[src/rtl/experiment_pkg.sv]
// Shared types for the experiment responder: FSM states, error codes and the
// width of the latency/timeout counters.
package experiment_pkg;

  localparam int CNT_W = 32;

  typedef enum logic [2:0] {
    S_IDLE       = 3'd0,
    S_FG_DELAY   = 3'd1,
    S_FG_HOLD    = 3'd2,
    S_WIRE_DELAY = 3'd3,
    S_WIRE_PULSE = 3'd4,
    S_DET_WAIT   = 3'd5,
    S_DONE       = 3'd6,
    S_ERROR      = 3'd7
  } state_e;

  typedef enum logic [1:0] {
    ERR_OK                 = 2'd0,
    ERR_DETONATION_TIMEOUT = 2'd1,
    ERR_DETECTOR_TIMEOUT   = 2'd2,
    ERR_PROTOCOL           = 2'd3
  } err_e;

  // Latency counters stick at all-ones instead of wrapping.
  function automatic logic [CNT_W-1:0] sat_inc(input logic [CNT_W-1:0] v);
    return (v == '1) ? v : v + 1'b1;
  endfunction

endpackage

[src/rtl/experiment_responder_rise_detect.sv]
// Rising-edge detector: one delay flop plus AND; the flop clears to 0 on reset.
module rise_detect (
  input  logic clock,
  input  logic reset_n,
  input  logic sig_in,
  output logic rise
);

  logic prev_q;
  logic prev_d;

  always_comb begin
    prev_d = sig_in;
  end

  always_ff @(posedge clock) begin
    if (!reset_n) begin
      prev_q <= 1'b0;
    end else begin
      prev_q <= prev_d;
    end
  end

  assign rise = sig_in & ~prev_q;

endmodule

[src/rtl/experiment_responder.sv]
// Plant-side emulator answering the experiment sequencer's timing lines.
// Optional latency counters are built when EXPERIMENT_RESPONDER_LATENCY_EN is defined.
module experiment_responder
  import experiment_pkg::*;
#(
  parameter int FG_READY_DELAY = 1000,
  parameter int WIRE_DELAY     = 200,
  parameter int PULSE_WIDTH    = 4,
  parameter int TIMEOUT        = 1_000_000
) (
  input  logic             clock,
  input  logic             reset_n,
  input  logic             arm,
  input  logic             detonation_signal,
  input  logic             detector_signal,
  output logic             fg_signal,
  output logic             wire_signal,
  output logic             busy,
  output logic             done,
  output logic [1:0]       error_code,
  output logic [CNT_W-1:0] fg_to_det,
  output logic [CNT_W-1:0] wire_to_det
);

  localparam logic [CNT_W-1:0] FG_LAST    = CNT_W'(FG_READY_DELAY - 1);
  localparam logic [CNT_W-1:0] WIRE_LAST  = CNT_W'(WIRE_DELAY - 1);
  localparam logic [CNT_W-1:0] PULSE_LAST = CNT_W'(PULSE_WIDTH - 1);
  localparam logic [CNT_W-1:0] TMO_LAST   = CNT_W'(TIMEOUT - 1);

  logic deton_rise;
  logic det_rise;

  rise_detect u_deton_rise (
    .clock   (clock),
    .reset_n (reset_n),
    .sig_in  (detonation_signal),
    .rise    (deton_rise)
  );

  rise_detect u_det_rise (
    .clock   (clock),
    .reset_n (reset_n),
    .sig_in  (detector_signal),
    .rise    (det_rise)
  );

  state_e           state_q, state_d;
  logic [CNT_W-1:0] cnt_q, cnt_d;
  logic             fg_q, fg_d;
  logic             wire_q, wire_d;
  logic             busy_q, busy_d;
  logic             done_q, done_d;
  err_e             err_q, err_d;

  // cnt_q is reused per phase; from wire rise it keeps running through
  // WIRE_PULSE into DET_WAIT so it doubles as the detector timeout.
  always_comb begin
    state_d = state_q;
    cnt_d   = cnt_q;
    fg_d    = fg_q;
    wire_d  = wire_q;
    done_d  = 1'b0;
    err_d   = err_q;

    case (state_q)
      S_IDLE: begin
        if (arm) begin
          if (detonation_signal || detector_signal) begin
            err_d  = ERR_PROTOCOL;
            done_d = 1'b1;
          end else begin
            err_d   = ERR_OK;
            cnt_d   = '0;
            state_d = S_FG_DELAY;
          end
        end
      end

      S_FG_DELAY: begin
        if (det_rise) begin
          err_d   = ERR_PROTOCOL;
          state_d = S_ERROR;
        end else if (cnt_q == FG_LAST) begin
          fg_d    = 1'b1;
          cnt_d   = '0;
          state_d = S_FG_HOLD;
        end else begin
          cnt_d = cnt_q + 1'b1;
        end
      end

      S_FG_HOLD: begin
        // A detector edge here, alone or together with detonation, is early.
        if (det_rise) begin
          err_d   = ERR_PROTOCOL;
          state_d = S_ERROR;
        end else if (deton_rise) begin
          fg_d    = 1'b0;
          cnt_d   = '0;
          state_d = S_WIRE_DELAY;
        end else if (cnt_q >= TMO_LAST) begin
          err_d   = ERR_DETONATION_TIMEOUT;
          state_d = S_ERROR;
        end else begin
          cnt_d = cnt_q + 1'b1;
        end
      end

      S_WIRE_DELAY: begin
        if (det_rise || deton_rise) begin
          err_d   = ERR_PROTOCOL;
          state_d = S_ERROR;
        end else if (cnt_q == WIRE_LAST) begin
          wire_d  = 1'b1;
          cnt_d   = '0;
          state_d = S_WIRE_PULSE;
        end else begin
          cnt_d = cnt_q + 1'b1;
        end
      end

      S_WIRE_PULSE: begin
        if (deton_rise) begin
          err_d   = ERR_PROTOCOL;
          state_d = S_ERROR;
        end else if (det_rise) begin
          state_d = S_DONE;
        end else if (cnt_q >= TMO_LAST) begin
          err_d   = ERR_DETECTOR_TIMEOUT;
          state_d = S_ERROR;
        end else begin
          cnt_d = cnt_q + 1'b1;
          if (cnt_q == PULSE_LAST) begin
            wire_d  = 1'b0;
            state_d = S_DET_WAIT;
          end
        end
      end

      S_DET_WAIT: begin
        if (deton_rise) begin
          err_d   = ERR_PROTOCOL;
          state_d = S_ERROR;
        end else if (det_rise) begin
          state_d = S_DONE;
        end else if (cnt_q >= TMO_LAST) begin
          err_d   = ERR_DETECTOR_TIMEOUT;
          state_d = S_ERROR;
        end else begin
          cnt_d = cnt_q + 1'b1;
        end
      end

      S_DONE, S_ERROR: begin
        done_d  = 1'b1;
        fg_d    = 1'b0;
        wire_d  = 1'b0;
        state_d = S_IDLE;
      end

      default: begin
        state_d = S_IDLE;
      end
    endcase

    busy_d = (state_d != S_IDLE);
  end

  always_ff @(posedge clock) begin
    if (!reset_n) begin
      state_q <= S_IDLE;
      cnt_q   <= '0;
      fg_q    <= 1'b0;
      wire_q  <= 1'b0;
      busy_q  <= 1'b0;
      done_q  <= 1'b0;
      err_q   <= ERR_OK;
    end else begin
      state_q <= state_d;
      cnt_q   <= cnt_d;
      fg_q    <= fg_d;
      wire_q  <= wire_d;
      busy_q  <= busy_d;
      done_q  <= done_d;
      err_q   <= err_d;
    end
  end

  assign fg_signal   = fg_q;
  assign wire_signal = wire_q;
  assign busy        = busy_q;
  assign done        = done_q;
  assign error_code  = err_q;

`ifdef EXPERIMENT_RESPONDER_LATENCY_EN
  logic [CNT_W-1:0] fg_to_det_q, fg_to_det_d;
  logic [CNT_W-1:0] wire_to_det_q, wire_to_det_d;
  logic             arm_accept;

  assign arm_accept = (state_q == S_IDLE) && arm && !detonation_signal && !detector_signal;

  // Each counter includes the edge on which the awaited input edge is seen.
  always_comb begin
    fg_to_det_d   = fg_to_det_q;
    wire_to_det_d = wire_to_det_q;
    if (arm_accept) begin
      fg_to_det_d   = '0;
      wire_to_det_d = '0;
    end else if (state_q == S_FG_HOLD) begin
      fg_to_det_d = sat_inc(fg_to_det_q);
    end else if ((state_q == S_WIRE_PULSE) || (state_q == S_DET_WAIT)) begin
      wire_to_det_d = sat_inc(wire_to_det_q);
    end
  end

  always_ff @(posedge clock) begin
    if (!reset_n) begin
      fg_to_det_q   <= '0;
      wire_to_det_q <= '0;
    end else begin
      fg_to_det_q   <= fg_to_det_d;
      wire_to_det_q <= wire_to_det_d;
    end
  end

  assign fg_to_det   = fg_to_det_q;
  assign wire_to_det = wire_to_det_q;
`else
  assign fg_to_det   = '0;
  assign wire_to_det = '0;
`endif

endmodule

[config.mk]
export PLATFORM = asap7
export DESIGN_NAME = experiment_responder
export DESIGN_NICKNAME = d
export VERILOG_FILES = /design/src/rtl/experiment_pkg.sv /design/src/rtl/experiment_responder_rise_detect.sv /design/src/rtl/experiment_responder.sv
export SDC_FILE = /design/constraint.sdc
export NUM_CORES = 1
export LEC_CHECK = 0
export BUFFER_PORTS_ARGS = -buffer_cell BUFx3_ASAP7_75t_R
export CAP_MARGIN = 25
export CORE_ASPECT_RATIO = 0.75
export CORE_UTILIZATION = 40
export CORNER = TC
export CTS_CLUSTER_SIZE = 10
export DETAILED_ROUTE_END_ITERATION = 10
export PLACE_DENSITY = 0.66
export SYNTH_ARGS = -nofsm -noshare
export SYNTH_HDL_FRONTEND = slang
export SYNTH_SLANG_ARGS = --single-unit
export TNS_END_PERCENT = 100
[constraint.sdc]
# times in ps, capacitances in fF
create_clock -name clock -period 410 [get_ports clock]
set_clock_uncertainty 10 [all_clocks]
set_input_delay 82 -clock clock [delete_from_list [all_inputs] [get_ports clock]]
set_output_delay 82 -clock clock [all_outputs]
set_load 3 [all_outputs]
[asap7_excerpts/config.mk]
# Some lines of asap7/config.mk
# The design's config.mk overrides what is set with ?=.
export DONT_USE_CELLS          = *x1p*_ASAP7* *xp*_ASAP7*
export DONT_USE_CELLS          += SDF* ICG*
export MIN_ROUTING_LAYER       ?= M2
export MIN_CLK_ROUTING_LAYER   ?= M4
export MAX_ROUTING_LAYER       ?= M7
[asap7_excerpts/tech.lef]
# Some lines of asap7/lef/asap7_tech_1x_201209.lef
LAYER M2
  TYPE ROUTING ;
  DIRECTION HORIZONTAL ;
  WIDTH 0.018 ;
  PITCH 0.045 0.036 ;
END M2
LAYER M3
  TYPE ROUTING ;
  DIRECTION VERTICAL ;
  PITCH 0.036 ;
  WIDTH 0.018 ;
END M3
LAYER M4
  TYPE ROUTING ;
  DIRECTION HORIZONTAL ;
  PITCH 0.048 ;
  WIDTH 0.024 ;
END M4
LAYER M5
  TYPE ROUTING ;
  DIRECTION VERTICAL ;
  PITCH 0.048 ;
  WIDTH 0.024 ;
END M5
LAYER M6
  TYPE ROUTING ;
  DIRECTION HORIZONTAL ;
  PITCH 0.064 ;
  WIDTH 0.032 ;
END M6
LAYER M7
  TYPE ROUTING ;
  DIRECTION VERTICAL ;
  PITCH 0.064 ;
  WIDTH 0.032 ;
  TYPE ROUTING ;
  DIRECTION VERTICAL ;
END M7
# Some lines of asap7/lef/asap7sc7p5t_28_R_1x_220121a.lef
SITE asap7sc7p5t
  CLASS CORE ;
  SIZE 0.054 BY 0.270 ;
END asap7sc7p5t
[asap7_excerpts/setRC.tcl]
# Some lines of asap7/setRC.tcl
# kohm/um and fF/um, for estimates until the routed wires are extracted.
set_layer_rc -layer M2 -resistance 4.62311E-02 -capacitance 1.84542E-01
set_layer_rc -layer M3 -resistance 3.63251E-02 -capacitance 1.53955E-01
set_layer_rc -layer M4 -resistance 2.03083E-02 -capacitance 1.89434E-01
set_layer_rc -layer M5 -resistance 1.93005E-02 -capacitance 1.71593E-01
set_layer_rc -layer M6 -resistance 1.18619E-02 -capacitance 1.76146E-01
set_layer_rc -layer M7 -resistance 1.25311E-02 -capacitance 1.47030E-01
set_wire_rc -signal -resistance 3.23151E-02 -capacitance 1.73323E-01
set_wire_rc -clock -resistance 5.13971E-02 -capacitance 1.44549E-01
[asap7_excerpts/cells.lib]
/* An excerpt, not the whole library; the values are those that the flow read. Cells: for some kinds
   of gate, the type with the most instances after synthesis (run 1). Some cells of the worst setup
   path after layout (run 1) are included. Delay tables are given for some arcs of that path, cut to
   the rows and columns near its slews and loads. Units and nominal conditions, the same in each
   file, are given once. Everything else is left out. */
/* asap7/lib/NLDM/asap7sc7p5t_INVBUF_RVT_TT_nldm_220122.lib.gz */
library (asap7sc7p5t_INVBUF_RVT_TT_nldm_211120) {
  delay_model : table_lookup;
  capacitive_load_unit (1,ff);
  leakage_power_unit : "1pW";
  time_unit : "1ps";
  voltage_unit : "1V";
  nom_temperature : 25;
  nom_voltage : 0.7;
  operating_conditions (PVT_0P7V_25C) {
    process : 1;
    temperature : 25;
    voltage : 0.7;
  }
  cell (BUFx2_ASAP7_75t_R) {
    area : 0.0729;
    leakage_power () {
      value : 136.426;
    }
    pin (Y) {
      direction : output;
      function : "A";
    }
    pin (A) {
      direction : input;
      capacitance : 0.534279;
    }
  }
}
/* asap7/lib/NLDM/asap7sc7p5t_OA_RVT_TT_nldm_211120.lib.gz */
library (asap7sc7p5t_OA_RVT_TT_nldm_211120) {
  lu_table_template (delay_template_7x7_x1) {
    variable_1 : input_net_transition;
    variable_2 : total_output_net_capacitance;
  }
  cell (OA21x2_ASAP7_75t_R) {
    area : 0.10206;
    pin (Y) {
      direction : output;
      function : "(A1 * B) + (A2 * B)";
      timing () {
        related_pin : "A1";
        timing_sense : positive_unate;
        timing_type : combinational;
        cell_fall (delay_template_7x7_x1) {
          index_1 ("5, 10, 20, 40");
          index_2 ("1.44, 2.88");
          values ( \
            "23.8591, 27.3456", \
            "25.1168, 28.5936", \
            "27.6404, 31.1131", \
            "32.2388, 35.7356" \
          );
        }
      }
    }
    pin (A1) {
      direction : input;
      capacitance : 0.554684;
    }
    pin (A2) {
      direction : input;
      capacitance : 0.584891;
    }
    pin (B) {
      direction : input;
      capacitance : 0.572654;
    }
  }
}
/* asap7/lib/NLDM/asap7sc7p5t_SEQ_RVT_TT_nldm_220123.lib */
library (asap7sc7p5t_SEQ_RVT_TT_nldm_220123) {
  lu_table_template (delay_template_7x7) {
    variable_1 : input_net_transition;
    variable_2 : total_output_net_capacitance;
  }
  cell (DFFHQNx1_ASAP7_75t_R) {
    area : 0.2916;
    leakage_power () {
      value : 229.737;
    }
    pin (QN) {
      direction : output;
      function : "IQN";
      timing () {
        related_pin : "CLK";
        timing_sense : non_unate;
        timing_type : rising_edge;
        cell_fall (delay_template_7x7) {
          index_1 ("10, 20, 40");
          index_2 ("2.88, 5.76");
          values ( \
            "60.6831, 73.1098", \
            "63.9543, 76.3841", \
            "69.5821, 82.014" \
          );
        }
      }
    }
    pin (CLK) {
      direction : input;
      capacitance : 0.474736;
    }
    pin (D) {
      direction : input;
      capacitance : 0.558822;
    }
    ff (IQN,IQNN) {
      clocked_on : "CLK";
      next_state : "!D";
    }
  }
}
/* asap7/lib/NLDM/asap7sc7p5t_SIMPLE_RVT_TT_nldm_211120.lib.gz */
library (asap7sc7p5t_SIMPLE_RVT_TT_nldm_211120) {
  lu_table_template (delay_template_7x7_x1) {
    variable_1 : input_net_transition;
    variable_2 : total_output_net_capacitance;
  }
  cell (OR3x1_ASAP7_75t_R) {
    area : 0.08748;
    leakage_power () {
      value : 98.7865;
    }
    pin (Y) {
      direction : output;
      function : "(A) + (B) + (C)";
    }
    pin (A) {
      direction : input;
      capacitance : 0.591509;
    }
    pin (B) {
      direction : input;
      capacitance : 0.553062;
    }
    pin (C) {
      direction : input;
      capacitance : 0.553348;
    }
  }
  cell (OR4x1_ASAP7_75t_R) {
    area : 0.10206;
    pin (Y) {
      direction : output;
      function : "(A) + (B) + (C) + (D)";
      timing () {
        related_pin : "D";
        timing_sense : positive_unate;
        timing_type : combinational;
        cell_fall (delay_template_7x7_x1) {
          index_1 ("40, 80, 160");
          index_2 ("2.88, 5.76");
          values ( \
            "53.5922, 64.6341", \
            "58.8766, 70.0989", \
            "66.3184, 77.8726" \
          );
        }
      }
    }
    pin (A) {
      direction : input;
      capacitance : 0.596175;
    }
    pin (B) {
      direction : input;
      capacitance : 0.551855;
    }
    pin (C) {
      direction : input;
      capacitance : 0.547777;
    }
    pin (D) {
      direction : input;
      capacitance : 0.567232;
    }
  }
  cell (OR5x1_ASAP7_75t_R) {
    area : 0.11664;
    pin (Y) {
      direction : output;
      function : "(A) + (B) + (C) + (D) + (E)";
      timing () {
        related_pin : "D";
        timing_sense : positive_unate;
        timing_type : combinational;
        cell_fall (delay_template_7x7_x1) {
          index_1 ("20, 40");
          index_2 ("0.72, 1.44");
          values ( \
            "47.8468, 52.3726", \
            "51.3961, 55.9351" \
          );
        }
      }
      timing () {
        related_pin : "E";
        timing_sense : positive_unate;
        timing_type : combinational;
        cell_fall (delay_template_7x7_x1) {
          index_1 ("20, 40");
          index_2 ("2.88, 5.76, 11.52");
          values ( \
            "60.2208, 72.0801, 92.6114", \
            "63.4548, 75.3126, 95.836" \
          );
        }
      }
    }
    pin (A) {
      direction : input;
      capacitance : 0.516661;
    }
    pin (B) {
      direction : input;
      capacitance : 0.469667;
    }
    pin (C) {
      direction : input;
      capacitance : 0.468006;
    }
    pin (D) {
      direction : input;
      capacitance : 0.468636;
    }
    pin (E) {
      direction : input;
      capacitance : 0.505944;
    }
  }
}
# Yosys cells after proc, flatten, opt, wreduce, memory -nomap -nowiden
# Cells that the tools add are included.
# W data, S select, Z words.
dict set report word_totals {
  regBits 43
  output_inout_bits 70
  wordCells 112
  inputBits 5
}
dict set report op_classes {
  n_eq_ne 30
  muxes 54
  addsub 1
  order_cmp 1
  bitwise 4
  reduce_logical 13
}
# op count
set op_table {}
lappend op_table {{$mux W32} 11}
lappend op_table {{$pmux W32 S5} 1}
lappend op_table {{$mux W3} 15}
lappend op_table {{$add A32 B1 Y32 const B} 1}
lappend op_table {{$eq A32 B10 Y1 const B} 1}
lappend op_table {{$eq A32 B2 Y1 const B} 1}
lappend op_table {{$eq A32 B8 Y1 const B} 1}
lappend op_table {{$ge A32 B20 Y1 const B} 1}
lappend op_table {{$ne A2 B2 Y1 const B} 16}
lappend op_table {{$pmux W3 S7} 1}
lappend op_table {{$mux W2} 10}
lappend op_table {{$reduce_and A8 Y1} 2}
lappend op_table {{$eq A3 B3 Y1 const B} 4}
lappend op_table {{$mux W1} 12}
lappend op_table {{$pmux W2 S5} 1}
lappend op_table {{$ne A3 B3 Y1 const B} 3}
lappend op_table {{$reduce_bool A3 Y1} 3}
lappend op_table {{$reduce_and A7 Y1} 1}
lappend op_table {{$eq A3 B2 Y1 const B} 2}
lappend op_table {{$pmux W1 S3} 2}
lappend op_table {{$reduce_and A5 Y1} 1}
lappend op_table {{$reduce_bool A5 Y1} 1}
lappend op_table {{$reduce_or A2 Y1} 2}
lappend op_table {{$eq A3 B1 Y1 const B} 1}
lappend op_table {{other kinds (6)} 9}

# Depth between registers and ports, before layout
# Gate-level depths: netlist (run 1).
dict set report logic_depth {
  ltp_word 7
  depth_mapped 10
  depth_no_buf 7
}

# By module
# A second synthesis (run 1) with hierarchy kept.
dict set report hier_totals {
  cells_unflattened 431
  area_unflattened_um2 47.968
}
# module seq_area_each_um2 area_per_inst_um2 instances cells_per_inst
set by_module_without_submodules {}
lappend by_module_without_submodules {experiment_responder 11.956 46.802 1 425}
lappend by_module_without_submodules {rise_detect 0.292 0.583 2 3}

# Worst setup path after synthesis (run 1)
# OpenSTA, ideal clock, no wires.
dict set report synth_timing {
  path_type {flip-flop to flip-flop}
  start {register cnt_q[0]}
  end {register cnt_q[20]}
  synth_period_minus_slack_ps 395.9
  setup_slack_ps 14.1
  t_arrival_ps 380.2
  stages_incl_launch_ff 8
  setup_time_ps 5.7
  n_path_buf 0
  required_time_ps 394.3
  path_cell_list {DFFHQNx1 OR5x1 OR4x1 OR5x1 OR2x2 OR3x1 OA211x2 OA21x2}
}
dict set report synth_between {
  elab_chain_cells 5
  word_cells_on_any_way 14
  cone_classes {add/sub (1); order compare (1); eq/ne (2); mux (10)}
}
# element line
set synth_lines {}
lappend synth_lines {{start: declaration} experiment_responder.sv:48} ;# logic [CNT_W-1:0] cnt_q, cnt_d;
lappend synth_lines {{start signal: assignment} experiment_responder.sv:180} ;# cnt_q <= cnt_d;
lappend synth_lines {{$add A32 B1 Y32 / $ge A32 B20 Y1 (equally long branches)} -}
lappend synth_lines {{$mux W32} {experiment_responder.sv:101, experiment_responder.sv:128, experiment_responder.sv:146}}
lappend synth_lines {{$mux W32, on equally long branches} {experiment_responder.sv:97, experiment_responder.sv:144}}
lappend synth_lines {{$mux W32, on equally long branches} {experiment_responder.sv:94, experiment_responder.sv:141}}
lappend synth_lines {{$pmux W32 S5 (*)} experiment_responder.sv:65} ;# case (state_q)
# Every way passes the cells marked *; elsewhere a longest branch is shown, timed or not. The select of a mux whose other input is x is not followed.
# A chain may end at the register's enable or synchronous reset.

# Worst setup path after layout (run 1)
dict set report layout_timing {
  start {register cnt_q[2]}
  end {register cnt_q[20]}
}
# Same word-level chain as after synthesis.

# Use of the excerpt's cells after synthesis (run 1)
# cell count area_um2
set synth_cell_usage {}
lappend synth_cell_usage {BUFx2 82 5.978}
lappend synth_cell_usage {DFFHQNx1 43 12.539}
lappend synth_cell_usage {OR3x1 28 2.449}
lappend synth_cell_usage {OA21x2 12 1.225}
lappend synth_cell_usage {OR4x1 8 0.816}
lappend synth_cell_usage {OR5x1 6 0.700}
lappend synth_cell_usage {{other types (29)} 240 23.824}
lappend synth_cell_usage {total 419 47.531}

# Worst setup path after layout (run 1), arc by arc
# Extracted parasitics: loads include the wires, and delays are computed at the effective capacitance, not at the whole load.
dict set report layout_launch {
  path_type {flip-flop to flip-flop}
  launch_clock_arrival_ps 57.1
}
# cell arc edges input_wire_delay_ps input_transition_ps fanout output_load_fF cell_delay_ps t_out_ps
set layout_arcs {}
lappend layout_arcs {DFFHQNx1 CLK->QN rise->fall 0.0 25.3 4 3.15 66.5 123.6}
lappend layout_arcs {OR5x1 E->Y fall->fall 0.1 37.2 6 4.18 68.1 191.8}
lappend layout_arcs {OR4x1 D->Y fall->fall 0.5 42.2 4 3.60 56.4 248.6}
lappend layout_arcs {OR5x1 D->Y fall->fall 0.5 35.9 2 1.42 55.0 304.2}
lappend layout_arcs {OR2x2 B->Y fall->fall 0.1 22.3 4 3.24 32.1 336.4}
lappend layout_arcs {OR3x1 C->Y fall->fall 0.2 17.7 2 1.72 35.3 371.9}
lappend layout_arcs {OA211x2 B->Y fall->fall 0.2 19.7 1 0.57 37.6 409.7}
lappend layout_arcs {OA21x2 A1->Y fall->fall 0.0 12.5 1 0.64 23.8 433.6}
dict set report layout_path_end {
  t_arrival_ps 433.6
  required_time_ps 455.6
  setup_slack_ps 22.0
}

==> run_results.csv, run 1 <==
group,metric,value,unit
cells_and_area,multi_input_area,27.4,sq um
cells_and_area,drive_above_1_share,24.8,%
placement,portBuffers,10,
floorplan,die_area,167,sq um
floorplan,pin_count,75,
pwr,p_sw,0.212,mW
cells_and_area,utilization,43.3,%
yosys,synth.cell_area,47.5,sq um
pwr,p_per_area,9960,nW/um^2
routing,wl,976,um
global_route,grtUsageTotal,7.13,%
clock_tree,cts_resized,0,
clock_tree,clock_sinks,43,
cells_and_area,nets,443,
clock_tree,htree_levels,2,
floorplan,die_height,11.4,um
worst_setup_path,worst_ep_required_time,456,ps
timing,report.final.slew_viol_count,0,
clock_tree,clock_path_buffers,2,
floorplan,initial_core_util,41.3,%
worst_hold_path,min_path_type,"in2reg",
floorplan,rows,34,
routing,drc,0,
timing,worst_pin_slew,88.7,ps
yosys,ys_types,35,
clock_tree,root_buffer,"BUFx4",
timing,finalSetupViolCount,0,
pwr,irDropWorstVdd,0.00241,V
clock_tree,clock_latency,58,ps
timing,period_needed,388,ps
timing,rsz0062_at_grt,"false",
timing,finalHoldViolCount,0,
clock_tree,cts_tree,"done",
clock_tree,hold_buffers,0,
pwr,p_leak,44.1,nW
clock_tree,cts.clk_slew.worst_paths,25,ps
routing,vias_per_cell,7.03,
global_route,grt_max_degree,30,
worst_setup_path,crit_fanout,6,
pwr,p_comb_share,53.5,%
routing,antenna_left,0,
yosys,synth-seq-cells,43,
run,maxCapViolCount,0,
global_route,grt_pass1_wl,1.56,mm
floorplan,die_width,14.6,um
yosys,yosys_warnings,1,
yosys,avgSynthCellArea,0.113,sq um
timing,fmaxAchievable,2580,MHz
routing,first_pass_iters,4,
pwr,p_seq_share,30.9,%
pwr,p_sw_share,42.7,%
pwr,p_clk_share,15.6,%
clock_tree,cts_setup_buffers,0,
worst_setup_path,critPathKind,"reg2reg",
cells_and_area,area_delta_synth_final,4.72,%
yosys,synth_flop_cell,"DFFHQNx1",
routing,wl_m2,390,um
yosys,synthCells,419,
pwr,power.internal,0.284,mW
yosys,seq_area_frac_synth,26.4,%
worst_setup_path,startpoint_type,"register",
cells_and_area,fillerInstances,621,
yosys,ys_async_sr_fraction,0,%
timing,relSlewSlack,72.3,%
routing,wl_per_cell,1.93,um
outcome,status,"completed",
worst_setup_path,cp-end-kind,"register",
timing,timing.final.crit_share,94.6,%
global_route,first_global_vias,3292,
clock_tree,cts_buffers,5,
worst_setup_path,cp_data_arrival_time,434,ps
timing,fin_setup_tns,0,ps
placement,gp_congestion,0.603,
floorplan,coreArea,115,sq um
routing,drt_iter0_markers,80,
cells_and_area,seqCellArea,12.5,sq um
routing,m3_length,426,um
placement,dpl.hpwl,769,um
routing,wl_m4,120,um
routing,vias,3564,
cells_and_area,diodes,0,
global_route,grt-ovfl-total,0,
==> per-stage QoR <==
stage               setup WS [ps]  hold WS [ps]  total power, mW  std cells  instance area [sq um]
global route                 16.0          31.6            0.512        507                   49.8
finish                       22.0          35.1            0.496        507                   49.8
CTS                          24.0          33.2            0.495        507                   49.8
detailed placement           19.1          61.4            0.421        499                   48.9
global placement             25.0          61.1            0.420        499                   48.9
floorplan                    14.1          56.4            0.400        482                   50.3
==> metal layers <==
layer | track usage, % | part of all wire [%] | vias up
M4 | 2.91 | 12 | 67
M2 | 17.4 | 40 | 1816
M1 | - | - | 1395
M3 | 12.6 | 44 | 286
M7 | 0 | 0 | -
M5 | 2.13 | 3.9 | 0
M6 | 0 | 0 | 0
==> Yosys cell counts, types with 3 or more instances <==
master	instances	share of area, %
BUFx2	82	13
DFFHQNx1	43	26
OR3x1	28	5.2
INVx1	26	2.4
AO21x1	25	4.6
NOR2x1	24	4.4
AND2x2	18	3.3
AND3x1	18	3.3
AND4x1	18	3.9
OAI21x1	18	4.4
NAND2x1	16	2.9
OR2x2	16	2.9
OA211x2	13	3.2
OA21x2	12	2.6
AOI21x1	9	2.2
OR4x1	8	1.7
AO32x1	7	1.7
OR5x1	6	1.5
AOI211x1	5	1.8
AOI221x1	3	1.3
NAND3x1	3	1.0
NOR3x1	3	1.0
==> registers in the layout, summed over array words and instances, names as in the netlist <==
name                 flops
busy                     1
cnt_q                   32
done                     1
error_code               2
fg_signal                1
state_q                  3
u_det_rise.prev_q        1
u_deton_rise.prev_q      1
wire_signal              1
==> cell usage in the layout (no fill, tap or decap), drive strengths merged, types with 18 or more instances in the layout <==
| master | n |
|---|---|
| AO21 | 25 |
| OR3 | 28 |
| TIELO | 64 |
| OAI21 | 18 |
| AND3 | 18 |
| BUF | 43 |
| NOR2 | 25 |
| AND2 | 18 |
| INV | 26 |
| AND4 | 18 |
| DFFHQN | 43 |
==> cell families (layout without fill, tap and decap cells) <==
| group | Yosys count | after routing | share of synthesized area (%) |
|---|---|---|---|
| compound gates | 101 | 101 | 25.3 |
| xor+xnor | 1 | 1 | 0.337 |
| buf+inv | 112 | 69 | 15.9 |
| flops | 43 | 43 | 26.4 |
| other cells | 1 | 64 | 0.0920 |
| simple gates | 161 | 161 | 32.0 |
==> layout make-up <==
type	instances	share of cell area, %
Clock buffer	8	1.73
Inverter	26	2.28
Multi-Input combinational cell	263	55.0
Sequential cell	43	25.2
Tap cell	68	3.98
Tie cell	64	5.62
Timing Repair Buffer	35	6.15
==> critical path: stages, from the launching register on <==
cell and delay (ps):
DFFHQNx1 67, OR5x1 68, OR4x1 56, OR5x1 55, OR2x2 32, OR3x1 35
OA211x2 38, OA21x2 24
==> path summary, 6_finish.rpt <==
path,slack [ps],start,depth (start not counted),end
max,22,cnt_q[2]$_SDFFE_PN0P_,7,cnt_q[20]$_SDFFE_PN0P_
min,35,detonation_signal,2,u_deton_rise.prev_q$_SDFF_PN0_
max reg2reg,22,cnt_q[2]$_SDFFE_PN0P_,7,cnt_q[20]$_SDFFE_PN0P_
min reg2reg,61,cnt_q[23]$_SDFFE_PN0P_,2,cnt_q[23]$_SDFFE_PN0P_
==> power groups by stage <==
stage	registers (mW)	logic (mW)	clock network, mW
5_1_grt	0.153	0.276	0.0824
6_report	0.153	0.265	0.0774
4_1_cts	0.153	0.263	0.0787
2_1_floorplan	0.152	0.248	0
3_5_place_dp	0.158	0.263	0
3_3_place_gp	0.158	0.262	0
Note: power is estimated with default switching activity, not from simulation.
==> run 2: changes to the inputs <==
--- a/config.mk
+++ b/config.mk
@@ -8,11 +8,11 @@
 export BUFFER_PORTS_ARGS = -buffer_cell BUFx3_ASAP7_75t_R
 export CAP_MARGIN = 25
 export CORE_ASPECT_RATIO = 0.75
-export CORE_UTILIZATION = 40
+export CORE_UTILIZATION = 51
 export CORNER = TC
 export CTS_CLUSTER_SIZE = 10
 export DETAILED_ROUTE_END_ITERATION = 10
-export PLACE_DENSITY = 0.66
+export PLACE_DENSITY = 0.8
 export SYNTH_ARGS = -nofsm -noshare
 export SYNTH_HDL_FRONTEND = slang
 export SYNTH_SLANG_ARGS = --single-unit
==> run_results.csv, run 2 (synthesis results as in run 1) <==
group,metric,value,unit
placement,placed_cell_area,48.2,sq um
timing,rsz0062_at_grt,"false",
timing,period_needed,380,ps
routing,highest_layer,"M5",
placement,gp_congestion,0.581,
timing,timing.final.crit_share,92.7,%
worst_setup_path,worst_ep_required_time,455,ps
pwr,p_leak,42.9,nW
cells_and_area,fillerInstances,455,
floorplan,pin_count,75,
global_route,grt_pass1_wl,1.53,mm
routing,drc,0,
pwr,p_per_area,10000,nW/um^2
worst_setup_path,crit_fanout,13,
global_route,grtUsageTotal,8.40,%
floorplan,rows,30,
worst_setup_path,cp-end-kind,"register",
clock_tree,hold_buffers,0,
clock_tree,cts_tree,"done",
routing,wl_per_cell,1.96,um
worst_setup_path,cp_num_cells,8,
timing,finalSetupViolCount,0,
worst_setup_path,crit_chain,"OR5x1 > BUFx3 > OAI21x1 > AO211x2 > OA211x2 > NOR2x2 > AO21x1 > AO32x1",
routing,m3_length,442,um
clock_tree,cts_resized,0,
cells_and_area,final_area,49.0,sq um
clock_tree,clock_latency,58,ps
routing,first_pass_iters,4,
outcome,status,"completed",
cells_and_area,drive_above_1_share,23.8,%
timing,fin_setup_tns,0,ps
cells_and_area,nets,437,
routing,vias_per_cell,7.37,
cells_and_area,layout_common_cells,"TIELOx1, DFFHQNx1, BUFx3",
worst_setup_path,worstSetupStartpoint,"cnt_q[2]$_SDFFE_PN0P_",
routing,drt_iter0_markers,100,
pwr,irDropWorstVdd,0.00373,V
worst_setup_path,startpoint_type,"register",
worst_setup_path,rr_worst_depth,8,
worst_hold_path,min_path_type,"in2reg",
run,maxCapViolCount,0,
floorplan,coreArea,89.7,sq um
routing,wl_m4,120,um
placement,dpl.hpwl,757,um
clock_tree,cts.clk_slew.worst_paths,25,ps
worst_setup_path,cp_data_arrival_time,425,ps
placement,dp.cells,485,
worst_setup_path,crit_slowest_cell,"DFFHQNx1",
clock_tree,htree_levels,2,
cells_and_area,layout_commonest_cell,"TIELOx1",
clock_tree,cts_buffers,5,
floorplan,die_width,13.1,um
cells_and_area,largest_reg_flops,32,
floorplan,initial_core_util,53.0,%
worst_setup_path,crit_family,"compound AO/OA/AOI/OAI gates",
routing,antenna_left,0,
global_route,grt_max_degree,30,
global_route,first_global_vias,3258,
timing,timing.hold.ws,34.4,ps
clock_tree,root_buffer,"BUFx4",
floorplan,die_height,10.4,um
routing,wl_m2,370,um
routing,vias,3633,
timing,worst_pin_slew,94.8,ps
floorplan,die_area,136,sq um
worst_setup_path,r2r_start,"cnt_q[2]$_SDFFE_PN0P_",
timing,relSlewSlack,70.4,%
worst_setup_path,crit_buf_inv,1,
worst_setup_path,cp_slowest_stage_delay,67,ps
cells_and_area,seqCellArea,12.5,sq um
pwr,total_power,0.492,mW
cells_and_area,area_delta_synth_final,3.13,%
routing,wl,964,um
timing,report.final.slew_viol_count,0,
cells_and_area,final_cells,493,
placement,portBuffers,10,
clock_tree,clock_sinks,43,
clock_tree,clock_path_buffers,2,
cells_and_area,top_register,"cnt_q",
timing,fmaxAchievable,2630,MHz
global_route,grt-ovfl-total,0,
cells_and_area,multi_input_area,27.4,sq um
clock_tree,cts_setup_buffers,0,
timing,finalHoldViolCount,0,
cells_and_area,diodes,0,
worst_hold_path,hold_depth,2,
worst_setup_path,critPathKind,"reg2reg",
worst_hold_path,min_from,"detonation_signal",
[run 2: power by group]
group / leakage, nW / switching (mW) / total (mW) / internal [mW]
clock: 1.04 / 0.0400 / 0.0771 / 0.0371
combinational: 32.4 / 0.164 / 0.266 / 0.102
sequential: 9.46 / 0.00798 / 0.149 / 0.141
total: 42.9 / 0.212 / 0.492 / 0.280
[run 2: worst paths after layout]
kind	slack, ps	end
worst max-delay path	30	cnt_q[16]$_SDFFE_PN0P_
worst min-delay path	34	u_deton_rise.prev_q$_SDFF_PN0_
worst max register to register	30	cnt_q[16]$_SDFFE_PN0P_
worst min register to register	62	cnt_q[21]$_SDFFE_PN0P_
[run 2: final cells by class]
class / instances / share of cell area (%)
Sequential cell: 43 / 25.6
Tie cell: 64 / 5.71
Tap cell: 60 / 3.57
Inverter: 26 / 2.32
Clock buffer: 8 / 1.75
Timing Repair Buffer: 29 / 5.18
Multi-Input combinational cell: 263 / 55.9
[run 2: per-stage QoR]
| stage | setup WS (ps) | util (%) |
|---|---|---|
| after floorplan | 14.1 | - |
| after global placement | 27.5 | 53.7 |
| after detailed placement | 22.4 | 53.7 |
| after CTS | 32.8 | 54.7 |
| after global routing | 17.6 | 54.7 |
| final | 29.9 | 54.7 |
[run 2: per-layer routing]
layer	GRT usage (%)	vias to the layer above
M3	15.4	313
M2	20.6	1874
M1	-	1383
M4	2.98	63
M6	0	0
M5	1.99	0
M7	0	-
==> run 3: changes to the inputs <==
--- a/config.mk
+++ b/config.mk
@@ -15,5 +15,7 @@
 export PLACE_DENSITY = 0.8
 export SYNTH_ARGS = -nofsm -noshare
 export SYNTH_HDL_FRONTEND = slang
+export SYNTH_HIERARCHICAL = 1
+export SYNTH_MINIMUM_KEEP_SIZE = 0
 export SYNTH_SLANG_ARGS = --single-unit
 export TNS_END_PERCENT = 100
==> run_results.csv, run 3 <==
group,metric,value,unit
outcome,status,"completed",
worst_setup_path,startpoint_type,"register",
yosys,avgSynthCellArea,0.111,sq um
cells_and_area,nets,454,
pwr,p_comb_share,47.9,%
floorplan,pin_count,75,
cells_and_area,largest_reg_flops,32,
timing,report.final.slew_viol_count,0,
yosys,yosys.area.top_type,"DFFHQNx1",
global_route,grt_pass1_wl,1.61,mm
yosys,synth_top_area_share,26.1,%
routing,antenna_left,0,
floorplan,die_area,137,sq um
worst_setup_path,cp_num_cells,7,
routing,wl_per_cell,1.94,um
cells_and_area,layout_commonest_cell,"TIELOx1",
routing,wl,987,um
timing,finalSetupViolCount,0,
cells_and_area,top_register,"cnt_q",
timing,relSlewSlack,74.7,%
routing,vias,3757,
worst_setup_path,crit_family,"simple AND/OR/NAND/NOR gates",
pwr,p_sw,0.188,mW
pwr,power.internal,0.277,mW
yosys,synth.most_common_cell,"BUFx2",
worst_setup_path,r2r_slack,28,ps
global_route,grt-ovfl-total,0,
worst_setup_path,crit_slowest_cell,"DFFHQNx1",
run,maxCapViolCount,0,
worst_setup_path,critPathKind,"reg2reg",
timing,fin_setup_tns,0,ps
placement,pre_cts_slack,26.9,ps
pwr,p_seq_share,31.0,%
clock_tree,cts.clk_slew.worst_paths,28,ps
cells_and_area,area_delta_synth_final,4.74,%
cells_and_area,utilization,55.8,%
pwr,p_leak,46.3,nW
placement,placed_cell_area,49.1,sq um
yosys,ys_async_sr_fraction,0,%
placement,portBuffers,10,
yosys,synth-seq-cells,43,
routing,vias_per_cell,7.37,
cells_and_area,diodes,0,
timing,worst_pin_slew,81.1,ps
cells_and_area,fillerInstances,477,
floorplan,die_width,13.2,um
routing,drt_iter0_markers,78,
worst_hold_path,min_path_type,"in2reg",
worst_setup_path,cp_slowest_stage_delay,77,ps
worst_setup_path,crit_buf_inv,0,
worst_hold_path,hold_depth,2,
clock_tree,cts_tree,"done",
global_route,grtUsageTotal,8.85,%
pwr,p_clk_share,21.1,%
clock_tree,htree_levels,2,
timing,timing.hold.ws,31.3,ps
clock_tree,cts_setup_buffers,0,
pwr,irDropWorstVdd,0.00576,V
yosys,seq_area_frac_synth,26.1,%
floorplan,initial_core_util,53.2,%
yosys,ys_top_cells_by_count,"BUFx2, INVx1, DFFHQNx1, AO21x1, OR3x1",
routing,first_pass_iters,3,
cells_and_area,drive_above_1_share,27.6,%
clock_tree,clock_latency,59,ps
pwr,p_sw_share,40.4,%
worst_setup_path,cp-end-kind,"register",
global_route,grt_max_degree,33,
global_route,first_global_vias,3470,
clock_tree,cts_buffers,5,
clock_tree,clock_path_buffers,2,
floorplan,coreArea,90.1,sq um
clock_tree,cts_resized,0,
worst_setup_path,rr_worst_depth,7,
yosys,ys_types,37,
timing,timing.final.crit_share,93.2,%
clock_tree,clock_sinks,43,
yosys,synthTopCellsByArea,"DFFHQNx1, BUFx2, AO21x1",
clock_tree,hold_buffers,0,
timing,rsz0062_at_grt,"false",
worst_setup_path,crit_chain,"AND5x2 > AND5x2 > AOI211x1 > AND2x2 > OR3x2 > OA21x2 > OA211x2",
placement,dpl.hpwl,753,um
worst_setup_path,worst_ep_required_time,455,ps
routing,drc,0,
yosys,synth.cell_area,48.0,sq um
timing,period_needed,382,ps
timing,fmaxAchievable,2620,MHz
clock_tree,root_buffer,"BUFx4",
floorplan,rows,30,
worst_setup_path,cp_data_arrival_time,427,ps
cells_and_area,layout_common_cells,"TIELOx1, INVx1, DFFHQNx1",
yosys,yosys_warnings,34,
yosys,synthCells,431,
cells_and_area,final_area,50.2,sq um
placement,gp_congestion,0.583,
floorplan,die_height,10.4,um
timing,setup_ws,28.1,ps
yosys,synth_flop_cell,"DFFHQNx1",
worst_setup_path,crit_fanout,15,
timing,finalHoldViolCount,0,
worst_setup_path,cpMostUsedCell,"AND5x2",
pwr,p_per_area,9250,nW/um^2
[run 3: cell count changes in the layout (fill, tap and decap cells not counted), moves of 5 or more]
| cell | delta |
|---|---|
| AND5x1 | +8 |
| OR3x1 | -6 |
| OA21x2 | +6 |
| AND3x1 | -6 |
| OAI21x1 | -15 |
| AND2x4 | +5 |
| INVx1 | +24 |
[run 3: cell families (layout without fill, tap and decap cells)]
logic type / after synthesis / in the layout / share of synthesized area [%]
XOR/XNOR: 1 / 1 / 0.334
other: 1 / 64 / 0.0912
flip-flops: 43 / 43 / 26.1
AND/OR/NAND/NOR: 161 / 161 / 34.3
buffers and inverters: 134 / 90 / 17.6
AO/OA/AOI/OAI: 91 / 91 / 21.6
[run 3: stage by stage]
stage          power [mW]  instances
6_report            0.465        510
5_1_grt             0.479        510
4_1_cts             0.462        510
3_5_place_dp        0.368        502
3_3_place_gp        0.365        502
2_1_floorplan       0.353        494
[run 3: area by class of cell]
class	count	area (sq um)	area share [%]
clock buffer	7	1.06	2.12
clock inverter	1	0.102	0.203
inverter	50	2.19	4.35
multi-input combinational	253	26.9	53.6
sequential	43	12.5	25.0
tap	60	1.75	3.48
tie	64	2.80	5.57
timing repair buffer	32	2.86	5.69
[run 3: worst paths after layout]
| path | from | endpoint |
|---|---|---|
| setup / recovery | cnt_q[10]$_SDFFE_PN0P_ | cnt_q[21]$_SDFFE_PN0P_ |
| hold / removal | detonation_signal | u_deton_rise/prev_q$_SDFF_PN0_ |
| setup reg to reg | cnt_q[10]$_SDFFE_PN0P_ | cnt_q[21]$_SDFFE_PN0P_ |
| hold reg to reg | cnt_q[24]$_SDFFE_PN0P_ | cnt_q[24]$_SDFFE_PN0P_ |
[run 3: worst reg2reg max path, stage delays in order (launching register included)]
cell	delay [ps]
DFFHQNx1	77
AND5x2	50
AND5x2	47
AOI211x1	24
AND2x2	31
OR3x2	58
OA21x2	42
OA211x2	39
[run 3: power by group through the flow]
stage / clock network [mW] / logic (mW) / registers (mW)
finish: 0.0981 / 0.222 / 0.144
global route: 0.102 / 0.232 / 0.144
CTS: 0.0981 / 0.220 / 0.144
detailed placement: 0 / 0.219 / 0.149
global placement: 0 / 0.216 / 0.149
floorplan: 0 / 0.207 / 0.146
[run 3: per-layer routing]
| layer | GRT usage (%) | wire [um] |
|---|---|---|
| M6 | 0 | 0 |
| M2 | 21.3 | 383 |
| M7 | 0 | 0 |
| M5 | 2.36 | 32 |
| M4 | 2.57 | 107 |
| M3 | 16.8 | 464 |
